===== src/rtl/serial_adder_if.sv =====
// serial_adder_if: groups the start/done handshake, operand and result signals
// of serial_adder.
//
// Signals:
//   start  request; sampled by the adder only in IDLE or DONE
//   a, b   WIDTH-bit operands, captured on an accepted start
//   cin    carry in, captured on an accepted start
//   busy   high while the adder is in RUN
//   done   one-cycle pulse when the result is valid
//   sum    WIDTH-bit result, held until the next accepted start
//   cout   final carry out, held with sum
//   ovf    signed overflow (only when SERIAL_ADDER_OVF_EN is defined)
//
// Modports:
//   master  requester side: drives start/a/b/cin, observes the result
//   slave   adder side
//
// Optional feature macro: SERIAL_ADDER_OVF_EN adds the ovf signal.

interface serial_adder_if #(
  parameter int unsigned WIDTH = 8
);

  logic             start;
  logic [WIDTH-1:0] a;
  logic [WIDTH-1:0] b;
  logic             cin;
  logic             busy;
  logic             done;
  logic [WIDTH-1:0] sum;
  logic             cout;
`ifdef SERIAL_ADDER_OVF_EN
  logic             ovf;
`endif

`ifdef SERIAL_ADDER_OVF_EN
  modport master (
    output start, a, b, cin,
    input  busy, done, sum, cout, ovf
  );

  modport slave (
    input  start, a, b, cin,
    output busy, done, sum, cout, ovf
  );
`else
  modport master (
    output start, a, b, cin,
    input  busy, done, sum, cout
  );

  modport slave (
    input  start, a, b, cin,
    output busy, done, sum, cout
  );
`endif

endinterface


===== src/rtl/serial_adder.sv =====
// serial_adder: bit-serial unsigned adder. Two WIDTH-bit operands and a carry
// in are captured on an accepted start and then summed one bit per clock, LSB
// first, through a single full-add cell with a registered carry. After WIDTH
// RUN cycles the result is published and done pulses for one cycle.
//
// Ports:
//   clk    single clock, all state updates on the rising edge
//   reset  synchronous, active-high reset; wins over every other input
//   bus    serial_adder_if.slave: start/a/b/cin in, busy/done/sum/cout out
//
// Parameters:
//   WIDTH  operand and sum width, legal range 2..32
//
// Optional feature macro: SERIAL_ADDER_OVF_EN
//   Defined:   bus.ovf = two's-complement overflow (carry into MSB ^ cout),
//              with the same reset, update and hold behaviour as cout.
//   Undefined: no ovf signal and no ovf register.
//
// Timing: start sampled at edge k gives busy=1 for cycles k+1..k+WIDTH and
// done=1 in cycle k+WIDTH+1. Holding start in DONE reloads immediately, so
// back-to-back operation sustains one add per WIDTH+1 cycles.

module serial_adder #(
  parameter int unsigned WIDTH = 8
) (
  input logic         clk,
  input logic         reset,
  serial_adder_if.slave bus
);

  // Wide enough to hold WIDTH-1 without ever wrapping inside an operation.
  localparam int unsigned CntW = $clog2(WIDTH) + 1;
  localparam logic [CntW-1:0] CntLast = CntW'(WIDTH - 1);

  typedef enum logic [1:0] {
    StIdle = 2'd0,
    StRun  = 2'd1,
    StDone = 2'd2
  } state_e;

  state_e            state_q, state_d;
  logic [WIDTH-1:0]  a_sr_q, a_sr_d;
  logic [WIDTH-1:0]  b_sr_q, b_sr_d;
  logic [WIDTH-1:0]  sum_sr_q, sum_sr_d;
  logic              carry_q, carry_d;
  logic [CntW-1:0]   cnt_q, cnt_d;
  logic [WIDTH-1:0]  sum_q, sum_d;
  logic              cout_q, cout_d;
`ifdef SERIAL_ADDER_OVF_EN
  logic              ovf_q, ovf_d;
`endif

  // Single full-add cell on the current LSB pair and the registered carry.
  logic             bit_s;
  logic             bit_c;
  logic [WIDTH-1:0] sum_sr_shift;

  assign bit_s = a_sr_q[0] ^ b_sr_q[0] ^ carry_q;
  assign bit_c = (a_sr_q[0] & b_sr_q[0]) | ((a_sr_q[0] ^ b_sr_q[0]) & carry_q);

  // Sum bits enter at the MSB so that after WIDTH shifts bit 0 sits at the LSB.
  assign sum_sr_shift = {bit_s, sum_sr_q[WIDTH-1:1]};

  always_comb begin
    state_d  = state_q;
    a_sr_d   = a_sr_q;
    b_sr_d   = b_sr_q;
    sum_sr_d = sum_sr_q;
    carry_d  = carry_q;
    cnt_d    = cnt_q;
    sum_d    = sum_q;
    cout_d   = cout_q;
`ifdef SERIAL_ADDER_OVF_EN
    ovf_d    = ovf_q;
`endif

    unique case (state_q)
      StIdle: begin
        if (bus.start) begin
          state_d = StRun;
          a_sr_d  = bus.a;
          b_sr_d  = bus.b;
          carry_d = bus.cin;
          cnt_d   = '0;
        end
      end

      StRun: begin
        // Operand inputs and start are deliberately ignored here.
        a_sr_d   = a_sr_q >> 1;
        b_sr_d   = b_sr_q >> 1;
        sum_sr_d = sum_sr_shift;
        carry_d  = bit_c;
        cnt_d    = cnt_q + CntW'(1);
        if (cnt_q == CntLast) begin
          state_d = StDone;
          sum_d   = sum_sr_shift;
          cout_d  = bit_c;
`ifdef SERIAL_ADDER_OVF_EN
          // On the last bit carry_q is the carry into the MSB stage.
          ovf_d   = carry_q ^ bit_c;
`endif
        end
      end

      StDone: begin
        if (bus.start) begin
          state_d = StRun;
          a_sr_d  = bus.a;
          b_sr_d  = bus.b;
          carry_d = bus.cin;
          cnt_d   = '0;
        end else begin
          state_d = StIdle;
        end
      end

      default: begin
        state_d = StIdle;
      end
    endcase
  end

  always_ff @(posedge clk) begin
    if (reset) begin
      state_q  <= StIdle;
      a_sr_q   <= '0;
      b_sr_q   <= '0;
      sum_sr_q <= '0;
      carry_q  <= 1'b0;
      cnt_q    <= '0;
      sum_q    <= '0;
      cout_q   <= 1'b0;
`ifdef SERIAL_ADDER_OVF_EN
      ovf_q    <= 1'b0;
`endif
    end else begin
      state_q  <= state_d;
      a_sr_q   <= a_sr_d;
      b_sr_q   <= b_sr_d;
      sum_sr_q <= sum_sr_d;
      carry_q  <= carry_d;
      cnt_q    <= cnt_d;
      sum_q    <= sum_d;
      cout_q   <= cout_d;
`ifdef SERIAL_ADDER_OVF_EN
      ovf_q    <= ovf_d;
`endif
    end
  end

  assign bus.busy = (state_q == StRun);
  assign bus.done = (state_q == StDone);
  assign bus.sum  = sum_q;
  assign bus.cout = cout_q;
`ifdef SERIAL_ADDER_OVF_EN
  assign bus.ovf  = ovf_q;
`endif

endmodule


===== src/flat_wrapper.sv =====
// flat-port wrapper written by rule: the top's interface ports become plain ports
module serial_adder_flat 
#(
  parameter int unsigned WIDTH = 8
)
  (clk, reset, bus_start, bus_a, bus_b, bus_cin, bus_busy, bus_done, bus_sum, bus_cout);
  serial_adder_if #(.WIDTH(WIDTH)) bus_i ();
  input logic clk;
  input logic reset;
  input wire logic [$bits(bus_i.start)-1:0] bus_start;
  input wire logic [$bits(bus_i.a)-1:0] bus_a;
  input wire logic [$bits(bus_i.b)-1:0] bus_b;
  input wire logic [$bits(bus_i.cin)-1:0] bus_cin;
  output wire logic [$bits(bus_i.busy)-1:0] bus_busy;
  output wire logic [$bits(bus_i.done)-1:0] bus_done;
  output wire logic [$bits(bus_i.sum)-1:0] bus_sum;
  output wire logic [$bits(bus_i.cout)-1:0] bus_cout;
  assign bus_i.start = bus_start;
  assign bus_i.a = bus_a;
  assign bus_i.b = bus_b;
  assign bus_i.cin = bus_cin;
  assign bus_busy = bus_i.busy;
  assign bus_done = bus_i.done;
  assign bus_sum = bus_i.sum;
  assign bus_cout = bus_i.cout;
  serial_adder #(.WIDTH(WIDTH)) u_core (.clk(clk), .reset(reset), .bus(bus_i));
endmodule

===== config.mk =====
export PLATFORM = ihp-sg13g2
export DESIGN_NAME = serial_adder_flat
export DESIGN_NICKNAME = d
export VERILOG_FILES = /design/src/rtl/serial_adder_if.sv /design/src/rtl/serial_adder.sv /design/src/flat_wrapper.sv
export SDC_FILE = /design/constraint.sdc
export NUM_CORES = 1
export LEC_CHECK = 0
export BUFFER_PORTS_ARGS = -buffer_cell sg13g2_buf_2
export CAP_MARGIN = 20
export CORE_MARGIN = 24
export CORE_UTILIZATION = 31
export DETAILED_ROUTE_END_ITERATION = 16
export PLACE_DENSITY = 0.54
export SETUP_SLACK_MARGIN = 0.05
export SLEW_MARGIN = 0
export SYNTH_ARGS = -nofsm -noshare
export SYNTH_HDL_FRONTEND = slang
export SYNTH_SLANG_ARGS = --single-unit

===== constraint.sdc =====
create_clock -name clk -period 0.8 [get_ports clk]
set_input_delay 0.16 -clock clk [delete_from_list [all_inputs] [get_ports clk]]
set_output_delay 0.16 -clock clk [all_outputs]
set_load 0.02 [all_outputs]

# == Word-level counts from Yosys, hierarchy flattened ==
# Cells that the tools add are included.
# word_totals
in_bits,20
out_inout_bits,11
word_cells,38
regBits,40
# op_classes
addsub,1
bitwise_logic,5
reduce_logical,6
mux,12
eq_ne,6
# ops
operator,n
8-bit one-hot mux with 2 select lines,2
8-bit two-way mux,2
4-bit one-hot mux with 2 select lines,1
2-bit one-hot mux with 3 select lines,1
2-bit AND reduction,3
4-bit by 1-bit adder with 4-bit output (second input constant),1
4-bit by 3-bit equality test with 1-bit output (second input constant),1
2-bit two-way mux,2
4-bit two-way mux,1
2-bit by 1-bit != test with 1-bit output (second input constant),2
1-bit AND,2
2-bit by 1-bit equality test with 1-bit output (second input constant),1
2-bit equality test (second input constant),1
2-bit zero test,1
1-bit two-way mux,2
2-bit != test (second input constant),1
1-bit one-hot mux with 2 select lines,1
2-bit nonzero test,1
2-bit OR reduction,1
1-bit XOR,2
1-bit OR,1

# == Logic depth before layout (Yosys ltp) ==
# Gate-level depths: netlist (run 1).
# depth
ltp_word,4
ltp_mapped,6
depth_no_buf,5

# == Worst setup path before layout (run 1) ==
# No wires, ideal clock.
# synth_path
path_kind,register -> register
start,register u_core.state_q[0]
end,register u_core.b_sr_q[0]
path_stages_with_launch,7
setup_time_ns,0.126
required_ns,0.674
synth_period_minus_slack_ns,0.848
setup_slack_ns,-0.048
arrival_ns,0.723
n_path_buf,1
path_cell_list,dfrbpq_1 nand2b_1 inv_4 buf_8 mux2_1 nor2_1 nor3_1
# synth_between
elab_chain_cells,4
word_cells_on_any_way,8
cone_classes,eq/ne: 3; mux: 1; reduce/logical: 4
# synth_rtl
item,line_no,rtl
start: declaration,serial_adder.sv:41,"state_e state_q, state_d;"
start signal: assignment,serial_adder.sv:126,state_q <= StIdle;
start signal: assignment,serial_adder.sv:138,state_q <= state_d;
2-bit equality test or 2-bit zero test (tied branches),serial_adder.sv:77,unique case (state_q)
2-bit OR reduction (no line),--,
2-bit by 1-bit != test with 1-bit output (no line) or 2-bit nonzero test (tied branches),--,
2-bit AND reduction (no line),--,
end signal: assignment,serial_adder.sv:140,b_sr_q <= b_sr_d;
end: declaration,serial_adder.sv:43,"logic [WIDTH-1:0] b_sr_q, b_sr_d;"
# Several ways; a longest one is shown, not always the timed one.
# A chain may end at the register's enable or synchronous reset.

# == Worst setup path after layout (run 1) ==
# layout_path
start,register u_core.state_q[1]
end,register u_core.a_sr_q[0]
# layout_between
elab_chain_cells,4
word_cells_on_any_way,8
cone_classes,eq/ne: 3; mux: 1; reduce/logical: 4
# layout_rtl
item,line_no,rtl
2-bit equality test or 2-bit zero test (tied branches),serial_adder.sv:77,
2-bit OR reduction (no line),--,
2-bit by 1-bit != test with 1-bit output (no line) or 2-bit nonzero test (tied branches),--,
2-bit AND reduction (no line),--,
end signal: assignment,serial_adder.sv:139,a_sr_q <= a_sr_d;
end: declaration,serial_adder.sv:42,"logic [WIDTH-1:0] a_sr_q, a_sr_d;"
# Several ways; a longest one is shown, not always the timed one.

==> flow_metrics.py, run 1 <==
metrics = {
    "floorplan": {
        "dieWidth_um": 153,
        "tap_cells": 0,
        "coreArea_um2": 10700,
        "ios": 31,
        "rows": 27,
        "fp.dieH_um": 153,
        "dieArea_um2": 23300,
        "start_util_pct": 31.9,
    },
    "layout": {
        "n_antenna_cell": 0,
        "regArea_um2": 1920,
        "nets": 328,
        "n_fill_cell": 669,
        "area_delta_synth_final_pct": 38.6,
        "multi_input_area_um2": 1400,
        "fin_cells": 313,
        "drive_above_1_share_pct": 25.2,
    },
    "power_and_ir_drop": {
        "power_frac_clock_pct": 22.9,
        "p_comb_share_pct": 11.1,
        "ir_drop_mv": 8.94,
        "p_switching_w": 0.000703,
        "power.density_nw_per_um2": 891,
        "power_switching_share_pct": 16.7,
        "p_leak_nw": 397,
        "cellInternalPower_w": 0.00350,
        "seqPwrFrac_pct": 65.9,
    },
    "drt": {
        "dr_wl_metal4_um": 11,
        "drc_errors": 0,
        "wl_metal3_mm": 2.90,
        "drt_wl_total_mm": 6.25,
        "drtAntennaViolNets": 0,
        "drt_iter0_drc": 30,
        "viasPerCell": 4.89,
        "route.vias.total": 1532,
        "drt-pass1-iter-count": 4,
        "routedLengthmetal2_mm": 3.33,
        "wl_per_cell_um": 20.0,
    },
    "place": {
        "numPortBuffers": 30,
        "dp_hpwl_mm": 4.73,
        "dp_slack_ns": -0.102,
        "gp_congestion": 0.483,
        "dp.cells": 287,
    },
    "clocking": {
        "numCtsBuffers": 9,
        "cts_sinks": 39,
        "cts_tree": "built",
        "clock_latency_ns": 0.23,
        "cts-htree-levels": 3,
        "clockBufferDepth": 2,
        "clk_pin_slew_ns": 0.04,
        "root_buffer": "buf_4",
    },
    "timing": {
        "finalSetupViolCount": 40,
        "hold_viol": 0,
        "max_freq_mhz": 1060,
        "rsz0062_at_grt": "true",
        "final.setup.worst_slack_ns": -0.140,
        "fin_crit_sh_pct": 118,
        "worst_pin_slew_ns": 0.168,
        "layout_min_cycle_time_ns": 0.940,
        "drv_fanout": 0,
        "skew_ns": 0.00606,
        "slew_viol_final": 0,
        "slew_headroom_pct": 93.3,
    },
    "synth": {
        "synth_warnings": 1,
        "yosys.area.top_type_share_pct": 56.2,
        "synthTopCellsByCount": "dfrbpq_1, nand2_1, nor2_1, a21oi_1, nor3_1",
        "syn_inst": 198,
        "seq_area_frac_synth_pct": 56.2,
        "synth_seq_cells": 39,
        "avgSynthCellArea_um2": 17.2,
        "synthTopCellsByArea": "dfrbpq_1, nand2_1, nor2_1",
        "synth_top_area_cell": "dfrbpq_1",
        "synth_area_um2": 3400,
        "yosysUniqueCellTypes": 24,
        "dominantRegCellSynth": "dfrbpq_1",
        "yosysMostFrequentCell": "dfrbpq_1",
    },
    "setup_path": {
        "worstSetupStartpointType": "register",
        "critPathKind": "reg2reg",
        "critPathMaxFanout": 8,
        "rrSetupSlack_ns": -0.14,
        "reg2reg_depth": 7,
        "arrival_ns": 1.04,
        "r2r_start": "u_core.state_q[1]",
        "startpoint": "u_core.state_q[1]",
        "r2r-end": "u_core.a_sr_q[0]",
        "worstPathRequired_ns": 0.90,
        "end_kind": "register",
        "endpoint": "u_core.a_sr_q[0]",
    },
    "status": {
        "failed_checks": "negative setup slack",
        "outcome": "complete, but fails checks",
    },
    "global_routing": {
        "antenna_found_initial": 0,
        "grt_pass1_wl_mm": 10.3,
        "first_global_vias": 1645,
        "grt_max_degree": 9,
        "grt-ovfl-total": 0,
        "track_usage_pct": 3.93,
    },
    "run": {
        "cap_violations": 0,
    },
    "hold_path": {
        "hold_class": "in2reg",
    },
}
[power by group through the flow]
stage | clock (W) | combinational [W] | sequential [W]
CTS | 0.00101 | 0.000425 | 0.00277
finish | 0.000964 | 0.000468 | 0.00277
floorplan | 0 | 0.000244 | 0.00279
detailed placement | 0 | 0.000370 | 0.00280
global placement | 0 | 0.000370 | 0.00280
global route | 0.00109 | 0.000515 | 0.00277
[flip-flops by register name, indices dropped and copies added, names as in the netlist]
register         count
u_core.a_sr_q        8
u_core.carry_q       1
u_core.bus.sum       8
u_core.b_sr_q        8
u_core.sum_sr_q      7
u_core.cnt_q         4
u_core.bus.cout      1
u_core.state_q       2
[routing by layer]
metal   share of wire [%]  vias up  GRT usage (%)
Metal1                  -      878              -
Metal2                 53      648           9.47
Metal3                 46        6           6.56
Metal4               0.18        0              0
Metal5                  0        -              0
[layout make-up]
cell class                 instances  area share (%)
multi-input combinational        145            29.7
tie                               39            6.00
inverter                           2           0.346
timing repair buffer              72            19.4
clock buffer                      15            3.70
sequential                        39            40.7
clock inverter                     1           0.115
[cells by family after synthesis]
group                  synth area share, %
flip-flops                            56.2
AO/OA/AOI/OAI                         6.82
AND/OR/NAND/NOR                       24.2
other                                0.213
multiplexers                          7.47
buffers and inverters                 3.89
XOR/XNOR                              1.28
[metrics by stage]
step | hold WS, ns | util, % | TNS (ns) | total power [W] | instance area (µm²)
floorplan | 0.217 | - | -0.564 | 0.00304 | 3710
global placement | 0.283 | 39.4 | -1.87 | 0.00317 | 4210
detailed placement | 0.288 | 39.4 | -1.82 | 0.00317 | 4210
CTS | 0.0863 | 42.5 | -4.51 | 0.00420 | 4540
global route | 0.0628 | 44.1 | -6.35 | 0.00438 | 4710
finish | 0.0991 | 44.1 | -3.66 | 0.00420 | 4710
[placed cells by master (no fill, tap or decap), types with 2 or more instances in the layout]
cell type	synthesis	routed
buf_16	0	4
nor3_1	16	16
nand2_1	37	35
buf_2	3	35
nor2_2	1	5
a21oi_1	21	19
a22oi_1	3	3
a21oi_2	0	2
mux2_1	14	14
or3_1	2	2
nor2_1	37	33
buf_1	5	27
xnor2_1	3	3
nand2b_2	0	2
nand2b_1	4	2
buf_8	1	10
dfrbpq_2	0	5
inv_1	1	2
tiehi	1	39
nand2_2	0	2
buf_4	2	11
dfrbpq_1	39	34
[worst max-delay path, stage by stage (launching register included)]
cell,delay [ns]
dfrbpq_2,0.19
nand2b_2,0.12
inv_4,0.04
buf_1,0.10
buf_8,0.10
mux2_1,0.16
nor2_1,0.07
nor3_1,0.04
[how the worst min path moves through the flow]
stage                            startpoint                end  slack, ns  cells past startpoint
after floorplan                       reset  u_core.state_q[1]       0.22                      1
final                              bus_b[7]   u_core.b_sr_q[7]        0.1                      3
after detailed placement  u_core.bus.sum[3]  u_core.bus.sum[3]       0.29                      2
after CTS                          bus_b[7]   u_core.b_sr_q[7]       0.09                      3
after global placement    u_core.bus.sum[3]  u_core.bus.sum[3]       0.28                      2
after global routing               bus_b[7]   u_core.b_sr_q[7]       0.06                      3
[what timing repair did]
| item | in CTS | in global routing |
|---|---|---|
| hold endpoints to repair | 0 | 0 |
| endpoints found under the setup margin | 41 | 43 |
| gates resized for setup | 11 | 23 |
| hold buffers | 0 | 0 |
| pin swaps | 6 | 2 |
| setup buffers | 30 | 5 |
No activity file was read; power rests on OpenSTA's default activity.
==> inputs of run 2 (changes only) <==
--- a/config.mk
+++ b/config.mk
@@ -11,7 +11,7 @@
 export CORE_UTILIZATION = 31
 export DETAILED_ROUTE_END_ITERATION = 16
 export PLACE_DENSITY = 0.54
-export SETUP_SLACK_MARGIN = 0.05
+export SETUP_SLACK_MARGIN = 0.1
 export SLEW_MARGIN = 0
 export SYNTH_ARGS = -nofsm -noshare
 export SYNTH_HDL_FRONTEND = slang
==> run 2 against run 1 <==
The run still ends with negative setup slack unresolved. Sequential share of layout area fell by 2.7 points. Critical path depth is the same. Sequential cell count is the same. Setup slack gained 0.036 ns. Cell count rose by 3.2%. Non-clock buffer count increased by 10. Largest power group unchanged. Via count increased by 2.7%.
==> flow_metrics.py, run 2 (synthesized netlist as in run 1, its figures left out) <==
metrics = {
    "status": {
        "outcome": "complete, but fails checks",
        "failed_checks": "negative setup slack",
    },
    "global_routing": {
        "grt-ovfl-total": 0,
        "grt_max_degree": 9,
        "antenna_found_initial": 0,
        "first_global_vias": 1746,
        "track_usage_pct": 4.01,
        "grt_pass1_wl_mm": 10.5,
    },
    "drt": {
        "drtAntennaViolNets": 0,
        "viasPerCell": 4.87,
        "route.vias.total": 1573,
        "drc_errors": 0,
        "drt_iter0_drc": 68,
        "drt_wl_total_mm": 6.57,
        "wl_per_cell_um": 20.3,
        "drt-pass1-iter-count": 4,
    },
    "timing": {
        "final.setup.worst_slack_ns": -0.104,
        "rsz0062_at_grt": "true",
        "layout_min_cycle_time_ns": 0.904,
        "drv_fanout": 0,
        "fin_tns_setup_ns": -2.69,
        "slew_headroom_pct": 92.7,
        "skew_ns": 0.00290,
        "max_freq_mhz": 1110,
        "fin_crit_sh_pct": 113,
        "finalSetupViolCount": 34,
        "worst_pin_slew_ns": 0.182,
        "slew_viol_final": 0,
        "hold_viol": 0,
    },
    "setup_path": {
        "critPathMaxFanout": 8,
        "critPathKind": "reg2reg",
        "arrival_ns": 1.00,
        "end_kind": "register",
        "worstSetupStartpointType": "register",
        "worstPathRequired_ns": 0.90,
    },
    "layout": {
        "n_antenna_cell": 0,
        "drive_above_1_share_pct": 40.9,
        "mostFrequentLayoutCell": "tiehi",
        "fin_cells": 323,
        "area_delta_synth_final_pct": 49.3,
        "nets": 338,
        "layout_common_cells": "tiehi, buf_1, buf_2",
    },
    "floorplan": {
        "dieArea_um2": 23300,
        "coreArea_um2": 10700,
        "start_util_pct": 31.9,
        "ios": 31,
        "fp.dieH_um": 153,
        "dieWidth_um": 153,
        "rows": 27,
        "tap_cells": 0,
    },
    "power_and_ir_drop": {
        "power.density_nw_per_um2": 834,
        "p_leak_nw": 376,
        "ir_drop_mv": 4.81,
    },
    "clocking": {
        "cts-htree-levels": 3,
        "clock_latency_ns": 0.23,
        "root_buffer": "buf_4",
        "clockBufferDepth": 2,
        "clk_pin_slew_ns": 0.04,
        "cts_sinks": 39,
        "numCtsBuffers": 9,
        "cts_hold_buffers": 0,
        "cts_tree": "built",
    },
    "run": {
        "cap_violations": 0,
    },
    "place": {
        "gp_congestion": 0.483,
        "numPortBuffers": 30,
        "dp.cells": 289,
        "dp_hpwl_mm": 4.81,
    },
    "hold_path": {
        "hold_class": "in2reg",
    },
}
-- run 2: through the flow --
stage / util [%] / instance area, µm² / total power (W) / setup slack, ns / hold slack [ns]
finish: 47.6 / 5080 / 0.00424 / -0.104 / 0.0996
global placement: 39.3 / 4190 / 0.00317 / -0.129 / 0.283
detailed placement: 39.3 / 4190 / 0.00317 / -0.113 / 0.288
floorplan: - / 3710 / 0.00304 / -0.0262 / 0.217
global route: 47.6 / 5080 / 0.00441 / -0.169 / 0.0970
CTS: 43.9 / 4690 / 0.00423 / -0.138 / 0.0890
-- run 2: path summary, 6_finish.rpt --
check	startpoint	endpoint	slack (ns)	cells past startpoint
worst max-delay path	u_core.state_q[0]	u_core.a_sr_q[5]	-0.10	7
worst min-delay path	bus_b[7]	u_core.b_sr_q[7]	0.1	3
worst max register to register	u_core.state_q[0]	u_core.a_sr_q[5]	-0.10	7
worst min register to register	u_core.sum_sr_q[7]	u_core.sum_sr_q[7]	0.31	2
-- run 2: critical path, cell delays in order (launching register included) --
cell and delay (ns):
dfrbpq_2 0.20, buf_2 0.08, buf_2 0.08, nor2b_2 0.10, buf_2 0.12, buf_8 0.08, nor2_1 0.04, nor3_1 0.08
-- run 2: report_power, final --
| group | switching [W] | internal, W |
|---|---|---|
| clock network | 0.000472 | 0.000500 |
| logic | 0.000220 | 0.000273 |
| registers | 0.0000333 | 0.00274 |
-- run 2: area by class of cell --
cell class | instances | area (µm²)
clock buffer | 15 | 174
clock inverter | 1 | 5.44
fill | 664 | 5600
inverter | 2 | 16.3
multi-input combinational | 145 | 1570
sequential | 39 | 1930
tie | 39 | 283
timing repair buffer | 82 | 1100
-- run 2: what timing repair did --
action / in CTS / in global routing
endpoints found under the setup margin: 42 / 50
pin swaps: 25 / 19
gates resized for setup: 43 / 55
setup buffers: 9 / 9
-- run 2: routing by layer --
| layer | track usage, % | part of all wire [%] | routed length (µm) | up-vias |
|---|---|---|---|---|
| Metal5 | 0 | 0 | 0 | - |
| Metal4 | 0 | 0.64 | 42 | 0 |
| Metal3 | 6.69 | 45 | 2970 | 8 |
| Metal2 | 9.65 | 54 | 3560 | 671 |
| Metal1 | - | - | - | 894 |
==> inputs of run 3 (changes only) <==
--- a/config.mk
+++ b/config.mk
@@ -5,14 +5,13 @@
 export SDC_FILE = /design/constraint.sdc
 export NUM_CORES = 1
 export LEC_CHECK = 0
-export BUFFER_PORTS_ARGS = -buffer_cell sg13g2_buf_2
+export BUFFER_PORTS_ARGS = -buffer_cell sg13g2_buf_4
 export CAP_MARGIN = 20
 export CORE_MARGIN = 24
 export CORE_UTILIZATION = 31
 export DETAILED_ROUTE_END_ITERATION = 16
 export PLACE_DENSITY = 0.54
 export SETUP_SLACK_MARGIN = 0.1
-export SLEW_MARGIN = 0
 export SYNTH_ARGS = -nofsm -noshare
 export SYNTH_HDL_FRONTEND = slang
 export SYNTH_SLANG_ARGS = --single-unit
==> run 3 against run 2 <==
The flow still finishes with violations (negative setup slack). Fmax rose by 0.96%. Clock-buffer cell count unchanged. Core utilization grew 2.1 points. Sequential power is essentially flat. Largest power group unchanged.
==> flow_metrics.py, run 3 (synthesized netlist as in run 1, its figures left out) <==
metrics = {
    "floorplan": {
        "dieWidth_um": 153,
        "coreArea_um2": 10700,
        "ios": 31,
        "start_util_pct": 31.9,
        "tap_cells": 0,
        "rows": 27,
        "dieArea_um2": 23300,
        "fp.dieH_um": 153,
    },
    "place": {
        "dp.cells": 288,
        "gp_congestion": 0.482,
        "dp_slack_ns": -0.0880,
        "dp_hpwl_mm": 4.77,
        "numPortBuffers": 30,
    },
    "timing": {
        "fin_crit_sh_pct": 112,
        "fin_tns_setup_ns": -2.11,
        "final.setup.worst_slack_ns": -0.0956,
        "skew_ns": 0.00422,
        "drv_fanout": 0,
        "slew_viol_final": 0,
        "slew_headroom_pct": 91.1,
        "worst_pin_slew_ns": 0.224,
        "fin_hold_ws_ns": 0.0965,
        "finalSetupViolCount": 39,
        "layout_min_cycle_time_ns": 0.896,
        "hold_viol": 0,
        "max_freq_mhz": 1120,
        "rsz0062_at_grt": "true",
    },
    "clocking": {
        "numCtsBuffers": 9,
        "cts_sinks": 39,
        "cts-htree-levels": 3,
        "clockBufferDepth": 2,
        "clk_pin_slew_ns": 0.04,
        "clock_latency_ns": 0.23,
        "root_buffer": "buf_4",
        "cts_tree": "built",
    },
    "global_routing": {
        "grt-ovfl-total": 0,
        "grt_max_degree": 9,
        "antenna_found_initial": 0,
        "track_usage_pct": 3.99,
        "first_global_vias": 1744,
        "grt_pass1_wl_mm": 10.5,
    },
    "drt": {
        "drtAntennaViolNets": 0,
        "viasPerCell": 4.79,
        "drc_errors": 0,
        "drt_iter0_drc": 52,
        "drt_wl_total_mm": 6.47,
        "wl_per_cell_um": 20.2,
        "route.vias.total": 1539,
        "drt-pass1-iter-count": 4,
    },
    "setup_path": {
        "end_kind": "register",
        "critPathMaxFanout": 4,
        "worstPathRequired_ns": 0.90,
        "critPathKind": "reg2reg",
        "arrival_ns": 1.00,
        "worstSetupStartpointType": "register",
    },
    "layout": {
        "nets": 336,
        "area_delta_synth_final_pct": 56.0,
        "mostFrequentLayoutCell": "tiehi",
        "n_fill_cell": 643,
        "final_core_util_pct": 49.7,
        "n_antenna_cell": 0,
        "layout_common_cells": "tiehi, buf_1, buf_4",
        "fin_cells": 321,
        "drive_above_1_share_pct": 42.4,
    },
    "power_and_ir_drop": {
        "power.density_nw_per_um2": 813,
        "p_switching_w": 0.000742,
        "p_leak_nw": 371,
        "p_comb_share_pct": 13.1,
        "power_switching_share_pct": 17.2,
        "power_frac_clock_pct": 22.6,
        "seqPwrFrac_pct": 64.3,
        "ir_drop_mv": 5.18,
        "cellInternalPower_w": 0.00357,
    },
    "hold_path": {
        "hold_class": "in2reg",
    },
    "run": {
        "cap_violations": 0,
    },
    "status": {
        "outcome": "complete, but fails checks",
        "failed_checks": "negative setup slack",
    },
}
==> run 3: cell count changes in the layout (fill, tap and decap cells not counted), sizes merged <==
cell | previous run | this run
buf | 97 | 95
==> run 3: worst max-delay path, cell delays in order, from the launching register on <==
cell      delay, ns
dfrbpq_2       0.19
nand2b_2       0.12
buf_1          0.08
buf_2          0.08
buf_8          0.08
mux2_1         0.14
nor2_2         0.04
nor3_2         0.06
==> run 3: cell type report <==
class / instances / area (µm²) / share of cell area [%]
Clock buffer: 15 / 174 / 3.28
Sequential cell: 39 / 1930 / 36.4
Multi-Input combinational cell: 145 / 1610 / 30.3
Tie cell: 39 / 283 / 5.33
Timing Repair Buffer: 80 / 1290 / 24.3
Clock inverter: 1 / 5.44 / 0.103
Inverter: 2 / 16.3 / 0.308
==> run 3: worst paths after layout <==
kind,slack [ns],cells after the start,start,to
hold reg to reg,0.31,2,u_core.b_sr_q[7],u_core.b_sr_q[7]
setup reg to reg,-0.1,7,u_core.state_q[1],u_core.b_sr_q[6]
setup / recovery,-0.1,7,u_core.state_q[1],u_core.b_sr_q[6]
hold / removal,0.1,3,bus_b[7],u_core.b_sr_q[7]
==> run 3: what timing repair did <==
item,4_1_cts,5_1_grt
gates resized for setup,60,44
endpoints found under the setup margin,45,50
pin swaps,15,17
hold buffers,0,0
setup buffers,8,9
==> run 3: power by group through the flow <==
stage	registers (W)	logic (W)	clock network, W
floorplan	0.00279	0.000244	0
global placement	0.00280	0.000388	0
detailed placement	0.00281	0.000388	0
CTS	0.00277	0.000480	0.00102
global route	0.00278	0.000616	0.00109
finish	0.00277	0.000564	0.000976
==> run 3: metrics by stage <==
step / instance area, µm² / power (W)
4_1_cts: 4920 / 0.00427
6_report: 5310 / 0.00431
3_5_place_dp: 4360 / 0.00319
2_1_floorplan: 3710 / 0.00304
3_3_place_gp: 4360 / 0.00319
5_1_grt: 5310 / 0.00449
==> run 3: per-layer routing <==
metal,up-vias,track usage (%),routed length [µm]
Metal1,895,-,-
Metal2,640,9.88,3610
Metal3,4,6.44,2850
Metal4,0,0,15
Metal5,-,0,0
